`src/rtl/hex_pkg.sv`:
```
// Shared types, segment constants and the hex glyph table for hex_display_ctrl.
// Segment patterns are active-low {g,f,e,d,c,b,a}.
package hex_pkg;

   typedef enum logic [1:0] {IDLE, CONVERT, COMMIT} hex_state_t;

   localparam logic [6:0] SEG_BLANK  = 7'h7F;
   localparam logic [6:0] SEG_MINUS  = 7'h3F;
   localparam logic [4:0] CODE_BLANK = 5'h10;
   localparam logic [4:0] CODE_MINUS = 5'h11;

   function automatic logic [6:0] hex_glyph(input logic [3:0] nib);
      logic [6:0] seg;
      unique case (nib)
         4'h0: seg = 7'h40;
         4'h1: seg = 7'h79;
         4'h2: seg = 7'h24;
         4'h3: seg = 7'h30;
         4'h4: seg = 7'h19;
         4'h5: seg = 7'h12;
         4'h6: seg = 7'h02;
         4'h7: seg = 7'h78;
         4'h8: seg = 7'h00;
         4'h9: seg = 7'h10;
         4'hA: seg = 7'h08;
         4'hB: seg = 7'h03;
         4'hC: seg = 7'h46;
         4'hD: seg = 7'h21;
         4'hE: seg = 7'h06;
         4'hF: seg = 7'h0E;
      endcase
      return seg;
   endfunction

endpackage

```
`src/rtl/seg_decode.sv`:
```
// Combinational digit-code to active-low 7-segment decoder.
// The top bit of the code selects special codes: minus, otherwise blank.
module seg_decode
   import hex_pkg::*;
#(
   parameter int unsigned VALUE_W = 5
) (
   input  logic [VALUE_W-1:0] code_i,
   output logic [6:0]         seg_o
);

   logic [VALUE_W-2:0] low;

   always_comb begin
      low = code_i[VALUE_W-2:0];
      if (code_i[VALUE_W-1]) begin
         seg_o = (low == (VALUE_W-1)'(1)) ? SEG_MINUS : SEG_BLANK;
      end else begin
         seg_o = hex_glyph(code_i[3:0]);
      end
   end

endmodule

```
`src/rtl/hex_display_ctrl.sv`:
```
// Sequenced driver for a bank of active-low 7-segment displays: captures digit codes,
// decodes them MSB-first through one shared decoder and commits all digits at once.
// Optional feature: define HEX_BLINK_EN to add blink_mask and the BLINK_DIV blink counter.
module hex_display_ctrl
   import hex_pkg::*;
#(
   parameter int unsigned NUM_DIGITS = 8,
   parameter int unsigned VALUE_W    = 5
`ifdef HEX_BLINK_EN
   ,
   parameter int unsigned BLINK_DIV  = 25_000_000
`endif
) (
   input  logic               clk,
   input  logic               rst,
   input  logic [VALUE_W-1:0] value [NUM_DIGITS-1:0],
   input  logic               blank_lz,
   input  logic               load,
   output logic               ready,
   output logic               done,
`ifdef HEX_BLINK_EN
   input  logic [NUM_DIGITS-1:0] blink_mask,
`endif
   output logic [6:0]         Hex_value [NUM_DIGITS-1:0]
);

   localparam int unsigned IdxW = (NUM_DIGITS > 1) ? $clog2(NUM_DIGITS) : 1;

   hex_state_t         state_q, state_d;
   logic [IdxW-1:0]    idx_q, idx_d;
   logic               lz_q, lz_d;
   logic               done_q, done_d;
   logic [VALUE_W-1:0] shadow_q [NUM_DIGITS-1:0];
   logic [VALUE_W-1:0] shadow_d [NUM_DIGITS-1:0];
   logic [6:0]         work_q   [NUM_DIGITS-1:0];
   logic [6:0]         work_d   [NUM_DIGITS-1:0];
   logic [6:0]         disp_q   [NUM_DIGITS-1:0];
   logic [6:0]         disp_d   [NUM_DIGITS-1:0];

   logic [VALUE_W-1:0] cur_code;
   logic [6:0]         dec_seg;
   logic               lz_blank;

   assign cur_code = shadow_q[idx_q];

   seg_decode #(
      .VALUE_W (VALUE_W)
   ) u_seg_decode (
      .code_i (cur_code),
      .seg_o  (dec_seg)
   );

   always_comb begin
      state_d  = state_q;
      idx_d    = idx_q;
      lz_d     = lz_q;
      done_d   = 1'b0;
      shadow_d = shadow_q;
      work_d   = work_q;
      disp_d   = disp_q;
      // Digit 0 is never blanked so an all-zero value still shows "0".
      lz_blank = lz_q && (cur_code == '0) && (idx_q != '0);

      unique case (state_q)
         IDLE: begin
            if (load) begin
               shadow_d = value;
               lz_d     = blank_lz;
               idx_d    = IdxW'(NUM_DIGITS - 1);
               state_d  = CONVERT;
            end
         end
         CONVERT: begin
            work_d[idx_q] = lz_blank ? SEG_BLANK : dec_seg;
            if (cur_code != '0) begin
               lz_d = 1'b0;
            end
            if (idx_q == '0) begin
               state_d = COMMIT;
            end else begin
               idx_d = idx_q - 1'b1;
            end
         end
         COMMIT: begin
            disp_d  = work_q;
            done_d  = 1'b1;
            state_d = IDLE;
         end
         default: state_d = IDLE;
      endcase
   end

   always_ff @(posedge clk) begin
      if (rst) begin
         state_q <= IDLE;
         idx_q   <= '0;
         lz_q    <= 1'b0;
         done_q  <= 1'b0;
         for (int i = 0; i < int'(NUM_DIGITS); i++) begin
            shadow_q[i] <= '0;
            work_q[i]   <= SEG_BLANK;
            disp_q[i]   <= SEG_BLANK;
         end
      end else begin
         state_q  <= state_d;
         idx_q    <= idx_d;
         lz_q     <= lz_d;
         done_q   <= done_d;
         shadow_q <= shadow_d;
         work_q   <= work_d;
         disp_q   <= disp_d;
      end
   end

   assign ready = (state_q == IDLE);
   assign done  = done_q;

`ifdef HEX_BLINK_EN
   localparam int unsigned CntW = (BLINK_DIV > 1) ? $clog2(BLINK_DIV) : 1;

   logic [CntW-1:0] blink_cnt_q;
   logic            blink_phase_q;

   always_ff @(posedge clk) begin
      if (rst) begin
         blink_cnt_q   <= '0;
         blink_phase_q <= 1'b0;
      end else if (blink_cnt_q == CntW'(BLINK_DIV - 1)) begin
         blink_cnt_q   <= '0;
         blink_phase_q <= ~blink_phase_q;
      end else begin
         blink_cnt_q   <= blink_cnt_q + 1'b1;
      end
   end

   // Masking only affects what is driven; the committed digits stay intact.
   always_comb begin
      for (int i = 0; i < int'(NUM_DIGITS); i++) begin
         Hex_value[i] = (blink_phase_q && blink_mask[i]) ? SEG_BLANK : disp_q[i];
      end
   end
`else
   always_comb begin
      for (int i = 0; i < int'(NUM_DIGITS); i++) begin
         Hex_value[i] = disp_q[i];
      end
   end
`endif

endmodule

```
`config.mk`:
```
export PLATFORM = asap7
export DESIGN_NAME = hex_display_ctrl
export DESIGN_NICKNAME = d
export VERILOG_FILES = /design/src/rtl/hex_pkg.sv /design/src/rtl/seg_decode.sv /design/src/rtl/hex_display_ctrl.sv
export SDC_FILE = /design/constraint.sdc
export NUM_CORES = 1
export LEC_CHECK = 0
export ABC_AREA = 1
export BUFFER_PORTS_ARGS = -buffer_cell BUFx2_ASAP7_75t_R
export CORE_MARGIN = 1.2
export CORE_UTILIZATION = 51
export CORNER = TC
export DETAILED_ROUTE_END_ITERATION = 10
export PLACE_DENSITY_LB_ADDON = 0.12
export SLEW_MARGIN = 20
export SYNTH_ARGS = -nofsm -noshare
export SYNTH_HDL_FRONTEND = slang
export SYNTH_SLANG_ARGS = --single-unit
export TNS_END_PERCENT = 30
```
`constraint.sdc`:
```
# times in ps, capacitances in fF
create_clock -name clk -period 301 [get_ports clk]
set_input_delay 15.05 -clock clk [delete_from_list [all_inputs] [get_ports clk]]
set_output_delay 15.05 -clock clk [all_outputs]
set_load 0.5 [all_outputs]
```
# ---- After elaboration in Yosys (flattened, before gate mapping)
# Memories as Yosys holds them, arrays and structs flattened.
# Index checks and enable logic that the tools add are counted.
dict set report word_totals {
  rom_bits 112
  memories 1
  wordCells 70
  inputBits 44
  ff_bits 159
  output_inout_bits 58
}
# name depth width read_ports rd_clocked_by_memory_dff wr line
set mem_list {}
lappend mem_list {{(name not given)} 16 7 1 0 0 hex_pkg.sv:14} ;# unique case (nib)
dict set report classes {
  n_reduce_logical 13
  eq_ne 7
  n_lt_le_gt_ge 2
  n_addsub 1
  muxes 18
}
# operator n
set ops {}
lappend ops {{$bwmux 56} 1}
lappend ops {{$mux 7} 4}
lappend ops {{$demux 7 s3} 1}
lappend ops {{$bmux 5 s3} 1}
lappend ops {{$ne 2x2->1 const B} 4}
lappend ops {{$mux 3} 2}
lappend ops {{$pmux 3 s2} 1}
lappend ops {{$reduce_and 3->1} 2}
lappend ops {{$logic_not 5->1} 1}
lappend ops {{$mux 5} 1}
lappend ops {{$reduce_bool 5->1} 1}
lappend ops {{$eq 4x1->1 const B} 1}
lappend ops {{$lt 3x4->1 const B} 1}
lappend ops {{$mux 2} 2}
lappend ops {{$pmux 2 s2} 1}
lappend ops {{$reduce_and 2->1} 2}
lappend ops {{$ge 3x1->1 const B} 1}
lappend ops {{$logic_and 1x1->1} 3}
lappend ops {{$logic_not 3->1} 1}
lappend ops {{$mux 1} 3}
lappend ops {{$reduce_bool 3->1} 1}
lappend ops {{$sub 3x1->3 const B} 1}
lappend ops {{$eq 2x1->1 const B} 1}
lappend ops {{$eq 2x2->1 const B} 1}
lappend ops {{3 further kinds} 3}

# ---- Longest topological paths before layout
# Gate-level depths: netlist of run 1.
dict set report depth {
  ltp_word 7
  mapped_depth 12
  ltp_nobuf 11
}

# ---- By module
# From an unflattened synthesis of run 1, not the netlist that was laid out.
dict set report unflattened {
  hier_cells 764
  area_unflattened_um2 104.072
}
# mod cells_per_inst area_per_inst_um2 seq_area_each_um2 instances
set by_module_without_submodules {}
lappend by_module_without_submodules {hex_display_ctrl 716 99.217 46.364 1}
lappend by_module_without_submodules {seg_decode 48 4.855 0.000 1}

# ---- Least setup slack after synthesis of run 1
# OpenSTA, ideal clock, no wires.
dict set report synth_path {
  path_type {reg-to-reg}
  start {register idx_q[0]}
  end {register work_q[10] in the netlist's numbering}
  t_arrival_ps 316.0
  setup_ps 20.4
  path_buffers 2
  period_less_slack_ps 336.4
  stages_incl_launch_ff 12
  path_slack_ps -35.4
  cell_sequence {DFFHQNx1 -> BUFx12f -> BUFx12f -> NAND2x1 -> AOI21x1 -> OAI21x1 -> NAND2x2 -> NOR2x2 -> NAND2x2 -> OAI21x1 -> AOI21x1 -> OAI21x1}
}
dict set report synth_via {
  elab_chain_cells 7
  word_cells_on_any_way 15
}
# item line
set synth_rtl {}
lappend synth_rtl {{start, declared} hex_display_ctrl.sv:30} ;# logic [IdxW-1:0] idx_q, idx_d;
lappend synth_rtl {{start signal, assigned} hex_display_ctrl.sv:106} ;# idx_q <= idx_d;
lappend synth_rtl {{parallel branches: the longest is 6 deep, another holds $mem_v2 16x7} --}
lappend synth_rtl {{$bwmux 56 (*)} hex_display_ctrl.sv:74} ;# work_d[idx_q] = lz_blank ? SEG_BLANK : dec_seg;
lappend synth_rtl {{end signal, assigned} hex_display_ctrl.sv:110} ;# work_q <= work_d;
lappend synth_rtl {{end, declared} hex_display_ctrl.sv:35} ;# logic [6:0] work_q [NUM_DIGITS-1:0];
# Every way passes the cells marked *. The select of a mux whose other input is x is not followed.
# A chain may end at the register's enable or synchronous reset.

# ---- Worst setup path after layout of run 1
dict set report layout_path {
  start {register idx_q[0]}
  end {register work_q[1] in the netlist's numbering}
}
# Same word-level chain as after synthesis.

==> results.cfg, run 1 <==
[synth]
synth_area_leader_cell = DFFHQNx1
ys_ff_latch = 159
synth_area_leaders = DFFHQNx1, OAI21x1, OA21x2
ys_types = 22
ys_warn_count = 1
netlist.area_leader.share_pct = 44.2
syn_inst = 797
syn-num-nets = 841
yosysSeqAreaShare_pct = 44.2
avgSynthCellArea_um2 = 0.132
netlist_area_um2 = 105

[setup_path]
cp.arrival_ps = 407
end_kind = register
r2r_cells = 13
crit_fanout = 8
critPathLaunchType = register
critPathKind = reg2reg
r2r-end = work_q[1]$_SDFFE_PP1P_
r2r_start = idx_q[0]$_SDFFE_PP0P_
worstPathRequired_ps = 368
r2r_slack_ps = -40

[flow_run]
drv_cap = 0

[grt]
overflow = 0
grt_use_m4_pct = 2.44
grtUsageTotal_pct = 8.82
m3_usage_pct = 18.9
grt_pass1_wl_um = 3320
grt_busiest_layer = M2
use_m2_pct = 19.0
grt_max_degree = 49
grt_pass1_vias = 7254

[hold_path]
hold_class = in2reg
min_to = shadow_q[27]$_SDFFE_PP0P_
hp-start = value[27]
hold_depth = 5

[sta]
worstMarginPinSlew_ps = 97.0
hold_viol = 0
min_period_ps = 341
setup_viol = 57
finClkSkew_ps = 6.58
timing.final.ws_setup_ps = -39.7
fmax_mhz = 2940
rsz0062_at_grt = true
drv_slew = 0
finalCritPeriodShare_pct = 113
max-slew-margin-rel_pct = 69.7

[placement]
gp_routability_congestion = 0.557
place_area_um2 = 117
dp.cells = 1009
hpwl_um = 1400
portBuffers = 101
pre_cts_ws_ps = -41.4

[detailed_routing]
routed-wl-m4_um = 110
drc = 0
drt_first_pass_iters = 4
wl_m2_um = 809
m3_length_um = 1050
vias_per_cell = 6.39
final_antenna_net_count = 0
detail_route.iter0.violations = 90
routedWlPerCell_um = 1.69
wl_um = 2020
vias = 7614

[pwr]
p_clk_share_pct = 35.7
power_frac_seq_pct = 37.9
power.internal_w = 0.00132
p_leak_nw = 130
p_comb_share_pct = 26.4
swShare_pct = 29.5
peakVddDrop_v = 0.00501
p_per_area_nw_per_um2 = 13800
p_switching_w = 0.000551

[floorplanning]
dieArea_um2 = 280
die_w_um = 16.7
coreArea_um2 = 200
die_h_um = 16.7
ios = 102
num_rows = 52
start_util_pct = 52.4

[cells_and_area]
stdcell_count = 1192
antenna_cells = 0
design_area_um2 = 135
drive_above_1_share_pct = 45.3
area_delta_synth_final_pct = 28.7
final_nets = 1119
final_util_pct = 67.4
layout_common_cells = BUFx2, DFFHQNx1, OAI21x1, OA21x2, INVx1
final_common_cell = BUFx2

[clock_network]
cts.path.max_buffers = 2
cts_made_buffers = 17
cts_root_buf = BUFx4
insertion_delay_ps = 85
clkSlewWorstSetupHoldPaths_ps = 17
clock-sinks = 159
htree_levels = 4
cts_tree = done

[outcome]
outcome = complete, but fails checks
violations = setup timing
-- Yosys cell counts --
| library cell | number |
|---|---|
| NAND2x1 | 37 |
| INVx2 | 2 |
| INVx4 | 1 |
| AO22x1 | 4 |
| OA21x2 | 129 |
| AND2x2 | 9 |
| DFFHQNx1 | 159 |
| AND3x1 | 7 |
| BUFx12f | 3 |
| OR3x1 | 1 |
| BUFx6f | 3 |
| BUFx4 | 3 |
| AOI21x1 | 39 |
| NOR2x1 | 34 |
| NOR2x2 | 3 |
| OAI21x1 | 137 |
| NAND2x2 | 4 |
| INVx1 | 117 |
| OA211x2 | 2 |
| AO21x1 | 64 |
| BUFx3 | 4 |
| BUFx2 | 35 |
-- routing by layer --
metal	share of wire (%)	vias up
M1	-	3179
M2	40	4096
M3	52	277
M4	5.4	62
M5	2.5	0
M6	0	0
M7	0	-
-- kinds of logic after synthesis --
family | count (synthesis) | synth area share [%]
compound gates | 375 | 38.2
buf+inv | 168 | 9.30
flops | 159 | 44.2
simple gates | 95 | 8.31
-- worst max-delay path, cell delays in order, from the launching register on --
cell and delay, ps:
DFFHQNx1 69, BUFx6f 31, BUFx6f 23, NAND2x1 11
AOI21x1 14, OAI21x1 13, NAND2x1 27, BUFx6f 23
OAI21x1 10, NOR2x1 17, INVx1 13, NAND2x1 17
NOR2x2 30, OAI21x1 19
-- metrics by stage --
stage	setup TNS [ps]	power, W	hold slack [ps]
global route	-2709	0.00192	0.0625
floorplan	-1824	0.00105	25.0
CTS	-1723	0.00187	0.134
global placement	-1680	0.00115	42.3
finish	-1953	0.00187	4.06
detailed placement	-1947	0.00116	42.5
-- sequential cells by signal, summed over array words and instances (netlist names) --
register	count
Hex_value	56
done	1
idx_q	3
lz_q	1
shadow_q	40
state_q	2
work_q	56
-- power by group through the flow --
stage | sequential, W | clock [W] | combinational [W]
global route | 0.000708 | 0.000691 | 0.000518
global placement | 0.000728 | 0 | 0.000424
CTS | 0.000708 | 0.000673 | 0.000487
detailed placement | 0.000728 | 0 | 0.000428
finish | 0.000708 | 0.000667 | 0.000494
floorplan | 0.000726 | 0 | 0.000324
-- area by class of cell --
type	instances	area, µm²
fill	1012	65.2
timing repair buffer	307	24.7
inverter	120	5.41
tap	104	3.03
sequential	159	46.4
clock inverter	8	1.08
multi-input combinational	470	48.8
clock buffer	24	5.51
-- how the worst max path moves through the flow --
stage	startpoint	to	slack (ps)	depth (start not counted)
after floorplan	idx_q[0]$_SDFFE_PP0P_	work_q[10]$_SDFFE_PP1P_	-35	11
after global placement	idx_q[0]$_SDFFE_PP0P_	work_q[21]$_SDFFE_PP1P_	-35	12
after detailed placement	idx_q[0]$_SDFFE_PP0P_	work_q[7]$_SDFFE_PP1P_	-41	12
after CTS	idx_q[0]$_SDFFE_PP0P_	work_q[50]$_SDFFE_PP1P_	-37	13
after global routing	idx_q[0]$_SDFFE_PP0P_	work_q[15]$_SDFFE_PP1P_	-53	13
final	idx_q[0]$_SDFFE_PP0P_	work_q[1]$_SDFFE_PP1P_	-40	13
-- what timing repair did --
item,CTS,global route
hold buffers,126,16
setup endpoints to repair,56,58
pin swaps,3,1
endpoints found under the hold margin,42,16
gates resized for setup,1,2
cloned,1,0
setup buffers,6,2
Power figures use the tool's default switching activity.
==> inputs of run 2 (changes only) <==
- clock period: 301 -> 320 ps (I/O delays scaled with it)
==> results.cfg, run 2 (synthesized netlist as in run 1, its figures left out) <==
[placement]
gp_routability_congestion = 0.556
hpwl_um = 1410
portBuffers = 101

[outcome]
outcome = complete, but fails checks
violations = setup timing

[clock_network]
clock-sinks = 159
htree_levels = 4
insertion_delay_ps = 85
cts_tree = done
clkSlewWorstSetupHoldPaths_ps = 18
cts_root_buf = BUFx4
cts_made_buffers = 17
cts.path.max_buffers = 2

[setup_path]
critPathKind = reg2reg
crit_fanout = 7
cp.arrival_ps = 402
critPathBufInv = 4
worstPathRequired_ps = 386
critPathSlowestCell = DFFHQNx1
critical_path.max_stage_delay_ps = 69
cp_cell_sequence = BUFx6f > BUFx6f > NAND2x1 > AOI21x1 > OAI21x1 > NAND2x2 > NOR2x2 > NAND2x2 > OAI21x1 > BUFx6f > AOI21x1 > BUFx3 > OAI21x1
end_kind = register
critPathLaunchType = register
crit_family = buffers and inverters

[cells_and_area]
final_nets = 1097
final_util_pct = 66.6
final_common_cell = BUFx2
drive_above_1_share_pct = 44.1
area_delta_synth_final_pct = 27.2
layout_common_cells = BUFx2, DFFHQNx1, OAI21x1, OA21x2, INVx1
antenna_cells = 0

[grt]
grt_use_m4_pct = 2.66
m3_usage_pct = 19.3
grt_pass1_vias = 7306
use_m2_pct = 19.2
grt_busiest_layer = M3
grt_max_degree = 72
overflow = 0
grt_pass1_wl_um = 3360
grtUsageTotal_pct = 8.91

[sta]
finalCritPeriodShare_pct = 105
finClkSkew_ps = 7.66
rsz0062_at_grt = true
drv_slew = 0
worst_hold_slack_ps = 3.60
max-slew-margin-rel_pct = 57.4
fmax_mhz = 2980
setup_viol = 56
timing.final.ws_setup_ps = -15.8
min_period_ps = 336
hold_viol = 0
worstMarginPinSlew_ps = 136

[detailed_routing]
final_antenna_net_count = 0
drt_first_pass_iters = 3
vias = 7474
detail_route.iter0.violations = 189
routedWlPerCell_um = 1.69
wl_um = 1970
drc = 0
vias_per_cell = 6.39

[floorplanning]
ios = 102
die_h_um = 16.7
coreArea_um2 = 200
start_util_pct = 52.4
die_w_um = 16.7
dieArea_um2 = 280
num_rows = 52

[hold_path]
hold_class = in2reg

[pwr]
p_per_area_nw_per_um2 = 13300
peakVddDrop_v = 0.00562
p_leak_nw = 128

[flow_run]
drv_cap = 0
[run 2: cell type report]
| class | count | area (µm²) |
|---|---|---|
| timing repair buffer | 285 | 22.9 |
| fill | 1047 | 66.8 |
| inverter | 120 | 5.41 |
| clock buffer | 25 | 5.95 |
| clock inverter | 7 | 0.991 |
| sequential | 159 | 46.4 |
| multi-input combinational | 470 | 48.8 |
| tap | 104 | 3.03 |
[run 2: power breakdown]
group	switching, W	total (W)	internal (W)	leakage, nW
logic	0.000248	0.000457	0.000209	83.6
registers	0.0000202	0.000666	0.000646	34.5
clock network	0.000247	0.000657	0.000410	10.1
total	0.000515	0.00178	0.00126	128
[run 2: final timing paths]
kind	from	slack [ps]	to	cells after the start
setup / recovery	idx_q[0]$_SDFFE_PP0P_	-16	work_q[44]$_SDFFE_PP1P_	13
hold / removal	value[12]	4	shadow_q[12]$_SDFFE_PP0P_	5
setup reg to reg	idx_q[0]$_SDFFE_PP0P_	-16	work_q[44]$_SDFFE_PP1P_	13
hold reg to reg	work_q[44]$_SDFFE_PP1P_	65	Hex_value[44]$_SDFFE_PP1P_	2
[run 2: per-layer routing]
layer | wire length, µm | vias to the layer above
M1 | - | 3135
M2 | 787 | 4009
M3 | 1020 | 273
M4 | 110 | 57
M5 | 51 | 0
M6 | 0 | 0
M7 | 0 | -
[run 2: metrics by stage]
| stage | TNS (ps) | std cells | power [W] | area [µm²] | worst slack, ps |
|---|---|---|---|---|---|
| finish | -633 | 1170 | 0.00178 | 133 | -15.8 |
| global route | -1260 | 1170 | 0.00182 | 133 | -27.6 |
| global placement | -457 | 1005 | 0.00109 | 116 | -14.4 |
| floorplan | -760 | 797 | 0.000987 | 105 | -16.4 |
| detailed placement | -723 | 1005 | 0.00109 | 116 | -20.3 |
| CTS | -593 | 1168 | 0.00178 | 133 | -14.5 |
[run 2: repair_timing]
item	in CTS	in global routing
cloned	1	0
endpoints found under the hold margin	42	1
pin swaps	4	1
setup buffers	4	1
resized for setup	2	0
setup endpoints to repair	56	56
hold buffers	126	1
[run 2: worst register-to-register path, stage delays in order, from the launching register on]
cell	delay (ps)
DFFHQNx1	69
BUFx6f	32
BUFx6f	24
NAND2x1	16
AOI21x1	14
OAI21x1	20
NAND2x2	21
NOR2x2	19
NAND2x2	11
OAI21x1	15
BUFx6f	24
AOI21x1	16
BUFx3	26
OAI21x1	14
==> inputs of run 3 (changes only) <==
- SKIP_LAST_GASP: default -> 1
==> results.cfg, run 3 (synthesized netlist as in run 1, its figures left out) <==
[outcome]
outcome = complete, but fails checks
violations = setup timing

[cells_and_area]
final_nets = 1097
drive_above_1_share_pct = 44.1
layout_common_cells = BUFx2, DFFHQNx1, OAI21x1, OA21x2, INVx1
fillers = 1047
multiInputGateArea_um2 = 48.8
final_common_cell = BUFx2
regArea_um2 = 46.4
area_delta_synth_final_pct = 27.2
antenna_cells = 0

[sta]
rsz0062_at_grt = true
finalCritPeriodShare_pct = 105
tns_ps = -662
max-slew-margin-rel_pct = 55.1
drv_slew = 0
worst_hold_slack_ps = 3.38
hold_viol = 0
min_period_ps = 336
setup_viol = 56
finClkSkew_ps = 7.58
fmax_mhz = 2970
worstMarginPinSlew_ps = 144
timing.final.ws_setup_ps = -16.5

[clock_network]
cts.path.max_buffers = 2
cts_tree = done
cts_root_buf = BUFx4
clkSlewWorstSetupHoldPaths_ps = 18
htree_levels = 4
insertion_delay_ps = 86
cts_made_buffers = 17
clock-sinks = 159

[pwr]
power.total_w = 0.00178
peakVddDrop_v = 0.00561
p_leak_nw = 128
p_per_area_nw_per_um2 = 13300

[detailed_routing]
vias_per_cell = 6.40
detail_route.iter0.violations = 174
final_antenna_net_count = 0
routed-wl-m4_um = 117
drt_first_pass_iters = 3
routedWlPerCell_um = 1.69
wl_um = 1970
vias = 7486
wl_m2_um = 776
m3_length_um = 1030
drc = 0

[placement]
gp_routability_congestion = 0.556
pre_cts_ws_ps = -20.3
portBuffers = 101
hpwl_um = 1410

[floorplanning]
coreArea_um2 = 200
num_rows = 52
die_w_um = 16.7
ios = 102
die_h_um = 16.7
dieArea_um2 = 280
start_util_pct = 52.4

[grt]
overflow = 0
grt_pass1_vias = 7305
grtUsageTotal_pct = 8.91
grt_pass1_wl_um = 3360
grt_max_degree = 72

[setup_path]
crit_fanout = 7
critPathLaunchType = register
end_kind = register
cp.arrival_ps = 403
critPathKind = reg2reg
worstPathRequired_ps = 386

[flow_run]
drv_cap = 0

[hold_path]
hold_class = in2reg
==> run 3: per-layer routing <==
layer  part of all wire, %  track usage, %
M4                     5.9            2.66
M2                      39            19.1
M5                     2.6            2.03
M6                       0               0
M7                       0               0
M3                      52            19.3
==> run 3: final timing paths <==
path,from,to,slack [ps],depth (start not counted)
worst max register to register,idx_q[0]$_SDFFE_PP0P_,work_q[44]$_SDFFE_PP1P_,-16,13
worst min register to register,Hex_value[45]$_SDFFE_PP1P_,Hex_value[45]$_SDFFE_PP1P_,65,2
worst max-delay path,idx_q[0]$_SDFFE_PP0P_,work_q[44]$_SDFFE_PP1P_,-16,13
worst min-delay path,value[12],shadow_q[12]$_SDFFE_PP0P_,3,5
==> run 3: stage by stage <==
step | utilization [%] | instance area [µm²] | cells
5_1_grt | 66.6 | 133 | 1170
6_report | 66.6 | 133 | 1170
3_3_place_gp | 58.2 | 116 | 1005
4_1_cts | 66.6 | 133 | 1168
2_1_floorplan | - | 105 | 797
3_5_place_dp | 58.2 | 116 | 1005
==> run 3: cell type report <==
type | instances | area share (%)
multi-input combinational | 470 | 36.6
sequential | 159 | 34.8
timing repair buffer | 285 | 17.1
clock buffer | 25 | 4.46
inverter | 120 | 4.06
tap | 104 | 2.27
clock inverter | 7 | 0.743
==> run 3: timing repair <==
item / CTS / global route
endpoints found under the setup margin: 56 / 56
hold buffers: 126 / 1
cloned: 1 / 0
endpoints found under the hold margin: 42 / 1
setup buffers: 4 / 1
pin swaps: 4 / 1
gates resized for setup: 2 / 0
==> run 3: critical path, cell delays in order (launching register included) <==
cell,delay [ps]
DFFHQNx1,69
BUFx6f,32
BUFx6f,22
NAND2x1,15
AOI21x1,13
OAI21x1,20
NAND2x2,21
NOR2x2,19
NAND2x2,11
OAI21x1,14
BUFx6f,23
AOI21x1,15
BUFx3,26
OAI21x1,13
==> run 3: report_power, final <==
part	leakage (nW)	switching [W]	internal [W]
clock network	10.1	0.000246	0.000410
logic	83.6	0.000248	0.000209
registers	34.5	0.0000202	0.000646
